`src/rtl/wb_arbiter.sv`:
```
// Register-file write-back arbiter: merges W-stage writes and queued MDU results onto one GRF write port.
// Latency: pipe request 1 cycle to grf_*; MDU result at least 2 cycles (always passes through the FIFO).
// Backpressure: both readies drop together when the MDU FIFO is full or reset is asserted; never depend on valids.
//
// Ports:
//   clk_i, reset_i                     clock, synchronous active-high reset
//   pipe_{valid,rd,data,pc}_i          W-stage write request; pipe_ready_o accepts it
//   mdu_{valid,rd,data,pc}_i           MDU result request;   mdu_ready_o accepts it into the FIFO
//   grf_{we,rd,data,pc}_o              registered GRF write port
//   mdu_count_o                        MDU FIFO occupancy

// Small circular FIFO used for queued MDU results.
// Latency: written entry is visible at the head one cycle after the push edge.
// Backpressure: none internally; the caller only pushes when not full and only pops when not empty.
module wb_arbiter_fifo #(
    parameter int W     = 8,
    parameter int DEPTH = 2,
    parameter int CW    = 2
) (
    input  logic          clk_i,
    input  logic          reset_i,
    input  logic          push_i,
    input  logic [W-1:0]  wdat_i,
    input  logic          pop_i,
    output logic [W-1:0]  rdat_o,
    output logic [CW-1:0] count_o
);
    localparam int PW = (DEPTH > 1) ? $clog2(DEPTH) : 1;
    localparam logic [PW-1:0] LAST = PW'(DEPTH - 1);

    logic [W-1:0]  mem_q [DEPTH];
    logic [PW-1:0] wr_ptr_q, wr_ptr_d;
    logic [PW-1:0] rd_ptr_q, rd_ptr_d;
    logic [CW-1:0] count_q,  count_d;

    // Pointers wrap at DEPTH, which need not be a power of two.
    function automatic logic [PW-1:0] ptr_inc(input logic [PW-1:0] p);
        return (p == LAST) ? '0 : p + 1'b1;
    endfunction

    always_comb begin
        wr_ptr_d = wr_ptr_q;
        rd_ptr_d = rd_ptr_q;
        count_d  = count_q;
        if (push_i) begin
            wr_ptr_d = ptr_inc(wr_ptr_q);
        end
        if (pop_i) begin
            rd_ptr_d = ptr_inc(rd_ptr_q);
        end
        if (push_i && !pop_i) begin
            count_d = count_q + CW'(1);
        end else if (pop_i && !push_i) begin
            count_d = count_q - CW'(1);
        end
    end

    always_ff @(posedge clk_i) begin
        if (reset_i) begin
            wr_ptr_q <= '0;
            rd_ptr_q <= '0;
            count_q  <= '0;
        end else begin
            wr_ptr_q <= wr_ptr_d;
            rd_ptr_q <= rd_ptr_d;
            count_q  <= count_d;
        end
    end

    // Storage needs no reset: occupancy alone decides what is valid.
    always_ff @(posedge clk_i) begin
        if (push_i) begin
            mem_q[wr_ptr_q] <= wdat_i;
        end
    end

    assign rdat_o  = mem_q[rd_ptr_q];
    assign count_o = count_q;
endmodule

// Top-level arbiter. Priority: full FIFO head, then pipe, then non-empty FIFO head.
// Latency: winner registered onto grf_* on the edge it wins.
// Backpressure: pipe_ready_o/mdu_ready_o = !reset_i && FIFO not full.
module wb_arbiter #(
    parameter int DEPTH = 2,
    parameter int CW    = 2
) (
    input  logic          clk_i,
    input  logic          reset_i,
    input  logic          pipe_valid_i,
    input  logic [4:0]    pipe_rd_i,
    input  logic [31:0]   pipe_data_i,
    input  logic [31:0]   pipe_pc_i,
    output logic          pipe_ready_o,
    input  logic          mdu_valid_i,
    input  logic [4:0]    mdu_rd_i,
    input  logic [31:0]   mdu_data_i,
    input  logic [31:0]   mdu_pc_i,
    output logic          mdu_ready_o,
    output logic          grf_we_o,
    output logic [4:0]    grf_rd_o,
    output logic [31:0]   grf_data_o,
    output logic [31:0]   grf_pc_o,
    output logic [CW-1:0] mdu_count_o
);
    typedef struct packed {
        logic [4:0]  rd;
        logic [31:0] data;
        logic [31:0] pc;
    } entry_t;

    entry_t        mdu_ent;
    entry_t        head;
    logic [CW-1:0] count;
    logic          full;
    logic          rdy;
    logic          pipe_fire;
    logic          mdu_fire;
    logic          fifo_pop;

    logic          we_q,   we_d;
    logic [4:0]    rd_q,   rd_d;
    logic [31:0]   data_q, data_d;
    logic [31:0]   pc_q,   pc_d;

    assign mdu_ent = '{rd: mdu_rd_i, data: mdu_data_i, pc: mdu_pc_i};

    // A full FIFO refuses new entries even while popping, so readiness
    // comes purely from registered occupancy (plus reset).
    assign full      = (count == CW'(DEPTH));
    assign rdy       = !reset_i && !full;
    assign pipe_fire = pipe_valid_i && rdy;
    assign mdu_fire  = mdu_valid_i && rdy;
    // When full the pipe cannot fire, so this also covers the full-head-wins case.
    assign fifo_pop  = !reset_i && (count != '0) && !pipe_fire;

    wb_arbiter_fifo #(
        .W     ($bits(entry_t)),
        .DEPTH (DEPTH),
        .CW    (CW)
    ) u_fifo (
        .clk_i   (clk_i),
        .reset_i (reset_i),
        .push_i  (mdu_fire),
        .wdat_i  (mdu_ent),
        .pop_i   (fifo_pop),
        .rdat_o  (head),
        .count_o (count)
    );

    always_comb begin
        we_d   = 1'b0;
        rd_d   = rd_q;
        data_d = data_q;
        pc_d   = pc_q;
        if (pipe_fire) begin
            we_d   = 1'b1;
            rd_d   = pipe_rd_i;
            data_d = pipe_data_i;
            pc_d   = pipe_pc_i;
        end else if (fifo_pop) begin
            we_d   = 1'b1;
            rd_d   = head.rd;
            data_d = head.data;
            pc_d   = head.pc;
        end
    end

    always_ff @(posedge clk_i) begin
        if (reset_i) begin
            we_q   <= 1'b0;
            rd_q   <= '0;
            data_q <= '0;
            pc_q   <= '0;
        end else begin
            we_q   <= we_d;
            rd_q   <= rd_d;
            data_q <= data_d;
            pc_q   <= pc_d;
        end
    end

    assign pipe_ready_o = rdy;
    assign mdu_ready_o  = rdy;
    assign grf_we_o     = we_q;
    assign grf_rd_o     = rd_q;
    assign grf_data_o   = data_q;
    assign grf_pc_o     = pc_q;
    assign mdu_count_o  = count;
endmodule

```
`config.mk`:
```
export PLATFORM = asap7
export DESIGN_NAME = wb_arbiter
export DESIGN_NICKNAME = d
export VERILOG_FILES = /design/src/rtl/wb_arbiter.sv
export SDC_FILE = /design/constraint.sdc
export NUM_CORES = 1
export LEC_CHECK = 0
export ABC_AREA = 1
export ABC_CLOCK_PERIOD_IN_PS = 270
export BUFFER_PORTS_ARGS = -buffer_cell BUFx2_ASAP7_75t_R
export CAP_MARGIN = 0
export CELL_PAD_IN_SITES_DETAIL_PLACEMENT = 1
export CELL_PAD_IN_SITES_GLOBAL_PLACEMENT = 1
export CORE_MARGIN = 1
export CORE_UTILIZATION = 40
export CORNER = TC
export CTS_CLUSTER_SIZE = 14
export DETAILED_ROUTE_END_ITERATION = 16
export PLACE_DENSITY_LB_ADDON = 0.1
export SLEW_MARGIN = 5
export SYNTH_ARGS = -nofsm -noshare
export SYNTH_HDL_FRONTEND = slang
export SYNTH_SLANG_ARGS = --single-unit
```
`constraint.sdc`:
```
# times in ps, capacitances in fF
create_clock -name clk_i -period 270 [get_ports clk_i]
set_input_delay 27 -clock clk_i [delete_from_list [all_inputs] [get_ports clk_i]]
set_output_delay 27 -clock clk_i [all_outputs]
set_load 0.5 [all_outputs]
```
======== After elaboration in Yosys (flattened, before gate mapping) ========
Memories as Yosys holds them, arrays and structs flattened. A register that Yosys moved wholly into a read port is not among the register bits.
Cells that the tools add are included.
word-level totals
  register bits ........................... 74
  memory bits (writable) .................. 138
  input port bits ......................... 142
  output and inout port bits .............. 74
  logic and storage cells ................. 44
  memories kept ........................... 1
operators by class
  add/sub/neg operators ................... 4
  equal/unequal tests ..................... 1
  multiplexer cells ....................... 16
  reduce and logical (&&, ||, !) cells .... 15
memories
  memory        words  bits a word  rd ports  clocked after Yosys merged registers in  wr ports  RTL line  source
  u_fifo.mem_q  2      69           1         1                                        1         31        logic [W-1:0] mem_q [DEPTH];
operators by type and width
  cell                                               number
  two-way mux 32 bit                                 4
  two-way mux 5 bit                                  2
  two-way mux 1 bit                                  8
  logical AND 1 bit                                  7
  nonzero test 2 bit                                 3
  zero test 1 bit                                    5
  two-way mux 2 bit                                  2
  adder 1 bit (second input constant)                2
  adder 2 x 1 -> 2 bit (second input constant)       1
  == test 2 bit (second input constant)              1
  subtractor 2 x 1 -> 2 bit (second input constant)  1

======== Logic depth before layout (Yosys ltp) ========
  depth after elaboration ................. 9
  gate-level depth with buffers ........... 10
  mapped depth without buffers ............ 7

======== Hierarchy ========
Synthesis repeated with hierarchy kept, for this count alone.
unflattened totals
  cell total of the unflattened synthesis .. 1,382
  area, all modules ....................... 167.874 um^2
by module, submodules not included
  module           instances  cells an instance  area each (um^2)  seq. area each (um^2)
  wb_arbiter_fifo  1          693                88.763            41.699
  wb_arbiter       1          689                79.111            20.412

======== Least setup slack after synthesis ========
No wires, ideal clock.
  kind .................................... register to register
  from .................................... register u_fifo.count_q[0] (netlist: u_fifo.count_o[0])
  to ...................................... register data_q[14] (netlist: grf_data_o[14])
  arrival ................................. 247.8 ps
  required time ........................... 249.1 ps
  slack ................................... 1.4 ps
  stages on the path, launching flop included .. 11
  buffers on the path ..................... 3
  clock period less this slack ............ 268.6 ps
  cell sequence ........................... DFFHQNx1 -> BUFx6f -> NOR2x1 -> INVx1 -> AOI21x1 -> NOR2x2 -> BUFx6f -> BUFx12f -> AOI21x1 -> INVx1 -> NOR2x2
between the ends
  word-level cells in the longest chain between the ends .. 7
  elaborated cells on any way between the ends .. 10
ends and longest elaborated chain
  element                       RTL line  source
  start: declaration            34        logic [CW-1:0] count_q, count_d;
  start signal: assignment      66        count_q <= count_d;
  == test 2 bit                 130       assign full = (count == CW'(DEPTH));
  zero test 1 bit               131       assign rdy = !reset_i && !full;
  logical AND 1 bit             131
  logical AND 1 bit             132       assign pipe_fire = pipe_valid_i && rdy;
  zero test 1 bit               135       assign fifo_pop = !reset_i && (count != '0) && !pipe_fire;
  logical AND 1 bit             135
  nonzero test 2 bit (no line)  n/a
  end signal: assignment        178       data_q <= data_d;
  end: declaration              123       logic [31:0] data_q, data_d;
Parallel ways exist; a longest one is shown, timed or not.
A chain may end at the register's enable or synchronous reset.

======== Worst setup path after layout ========
  from .................................... register u_fifo.count_q[0] (netlist: u_fifo.count_o[0])
  to ...................................... register data_q[29] (netlist: grf_data_o[29])
Same word-level chain as after synthesis.

==> qor.tcl <==
set qor(postLayoutCoreUtil_pct) 59.4
set qor(top_usage_layer) {M2}
set qor(drc_viols) 0
set qor(setup-violations-final) 66
set qor(cpMaxStageDelayCell) {DFFHQNx1_ASAP7_75t_R}
set qor(maxCapViolCount) 0
set qor(cp_max_fo) 8
set qor(violations) {setup timing}
set qor(min_path_type) {primary input to flop}
set qor(start_kind) {flop}
set qor(layout_min_cycle_time_ps) 291
set qor(crit_path_end_kind) {flop}
set qor(drtPass1Iterations) 3
set qor(grt_setup_unrepaired) {yes}
set qor(row_count) 71
set qor(pin_count) 216
set qor(first_iter_violations) 165
set qor(timing.max_slew.rel_slack_pct) 25.0
set qor(wire_length_of_the_first_global_routing_pass_mm) 6.08
set qor(largest_stage_delay_worst_path_ps) 54
set qor(clock_latency_late_sink_ps) 100
set qor(clk_pin_slew_ps) 16
set qor(most-common-layout-cells) {726 x BUFx2_ASAP7_75t_R, 213 x NOR2x1_ASAP7_75t_R, 212 x DFFHQNx1_ASAP7_75t_R}
set qor(p_total_mw) 3.18
set qor(initial_utilization_pct) 40.7
set qor(total_buffers_and_inverters_traversed_by_the_critical_path) 6
set qor(syn_avg_cell_area_sq_um) 0.124
set qor(postSynthCellCount) 1225
set qor(run_status) {complete, but fails checks}
set qor(m2_usage_pct) 22.3
set qor(routed-via-count) 13184
set qor(synth_area_sq_um) 151
set qor(numCtsBuffers) 27
set qor(period_share_pct) 108
set qor(synth_sequential_area_ratio_pct) 41.0
set qor(worst-setup-path-type) {flop to flop}
set qor(grt_pass1_vias) 12140
set qor(power.density_cell_area_nw_per_um2) 14400
set qor(antennaDiodeCount) 0
set qor(drive_above_1_share_pct) 46.9
set qor(grt-ovfl-total) 0
set qor(cellLeakagePower_nw) 196
set qor(die-height_um) 21.5
set qor(floorplan.core_area_sq_um) 372
set qor(route.final.wire_length_mm) 4.46
set qor(die_area_sq_um) 460
set qor(viasPerCell) 6.19
set qor(dieWidth_um) 21.5
set qor(area.growth.synth_to_final_pct) 45.7
set qor(power.ir.vdd_worst_mv) 3.93
set qor(synth_warnings) 1
set qor(hold_viol_final) 0
set qor(postRouteAntennaNets) 0
set qor(gp_routability_congestion) 0.546
set qor(cp_top_family) {buffers and inverters}
set qor(tritoncts) {built}
set qor(mostFrequentLayoutCell) {BUFx2_ASAP7_75t_R}
set qor(worst_slew_pin_tran_ps) 240
set qor(post_detailed_placement_half_perimeter_wirelength_mm) 2.55
set qor(wire_per_inst_um) 2.09
set qor(cp_data_arrival_time_ps) 369
set qor(worst_ep_required_time_ps) 348
set qor(ys_ff_latch) 213
set qor(fmax_mhz) 3430
set qor(cts-root-buf) {BUFx4_ASAP7_75t_R}
set qor(clock_skew_ps) 6.53
set qor(cts_max_level) 1
set qor(tns_ps) -658
set qor(synth_cell_type_count) 25
set qor(syn_nets) 1367
set qor(clock_path_buffers) 3
set qor(maximum_number_of_pins_on_one_net_before_global_route_repair) 81
set qor(portBuffers) 215
set qor(final_nets) 2110
set qor(number_of_clock_sinks) 213
set qor(final.setup.worst_slack_ps) -21.3
set qor(globalRoutem3Util_pct) 21.6
set qor(global_route.usage.total_pct) 10.2
set qor(timing.critical_path.cells) {BUFx3 > BUFx3 > NOR2x2 > INVx2 > AOI21x1 > NOR2x2 > BUFx6f > INVx8 > BUFx12f > OAI21x1 > AOI21x1}
set qor(grtUsagem4_pct) 2.64
set qor(final_max_slew_viol_count) 0
## stage by stage
step,instances,hold WS (ps),setup slack [ps],instance area [sq um]
after global placement,1553,53.5,0.394,171
after detailed placement,1553,53.8,-0.142,171
after floorplan,1225,35.2,1.37,151
after global routing,2129,2.80,-32.6,221
final,2129,7.00,-21.3,221
after CTS,1936,-40.4,-14.7,203
## cells by family after synthesis
kind of cell | share of synthesized area (%)
buf+inv | 10.2
simple gates | 23.4
compound gates | 25.2
flops | 41.0
xor+xnor | 0.106
## tightest hold or removal path, delay by kind of cell
family / cells / cell delay (ps)
compound gates: 1 / 14
buf+inv: 3 / 52
simple gates: 2 / 26
## worst paths after layout
| kind | slack, ps | from | cells past startpoint | end |
|---|---|---|---|---|
| hold reg to reg | 69 | grf_rd_o[4] | 3 | grf_rd_o[4] |
| setup / recovery | -21 | u_fifo.count_o[0] | 11 | grf_data_o[29] |
| setup reg to reg | -21 | u_fifo.count_o[0] | 11 | grf_data_o[29] |
| hold / removal | 7 | pipe_data_i[14] | 6 | grf_data_o[14] |
## routing by layer
| layer | routed length [um] | part of all wire (%) |
|---|---|---|
| M7 | 0 | 0 |
| M6 | 0 | 0 |
| M5 | 169 | 3.8 |
| M4 | 311 | 7.0 |
| M3 | 2280 | 51 |
| M2 | 1700 | 38 |
## report_power, final
part	total, mW	switching [mW]	internal (mW)
clock network	0.755	0.341	0.414
registers	1.41	0.141	1.27
logic	1.01	0.459	0.549
total	3.18	0.941	2.23
## flip-flops by register name, indices dropped and copies added, names as in the netlist, named ones only
| register | count |
|---|---|
| grf_data_o | 32 |
| grf_we_o | 1 |
| grf_rd_o | 5 |
| u_fifo.rd_ptr_q | 1 |
| u_fifo.count_o | 2 |
| u_fifo.mem_q | 138 |
| grf_pc_o | 32 |
| u_fifo.wr_ptr_q | 1 |
## final cells by class
cell class                 count  area (sq um)
fill                        2961           151
sequential                   213          62.1
tap                          142          4.14
timing repair buffer         803          65.6
clock buffer                  47          6.27
inverter                     161          7.28
clock inverter                 1        0.0729
multi-input combinational    762          75.2
## synthesized netlist by cell type (all sizes together)
library cell | number | area share (%)
NOR3 | 1 | 0.11
NOR2 | 223 | 13
DFFHQN | 213 | 41
AND3 | 47 | 2.7
XNOR2 | 1 | 0.11
INV | 161 | 4.7
AOI22 | 2 | 0.19
OR3 | 10 | 0.58
AO21 | 154 | 8.9
AOI21 | 84 | 6.5
AOI211 | 14 | 1.6
OAI21 | 67 | 5.2
NAND3 | 3 | 0.32
BUF | 89 | 5.5
OA21 | 43 | 2.9
NAND2 | 113 | 6.6
## timing repair
action                     CTS  global route
pin swaps                   13             3
gates cloned                 0             7
setup endpoints to repair   36           148
hold endpoints to repair   210            70
setup buffers               11            10
hold buffers               324           176
gates resized for setup     28            52
Note: power is estimated with default switching activity, not from simulation.
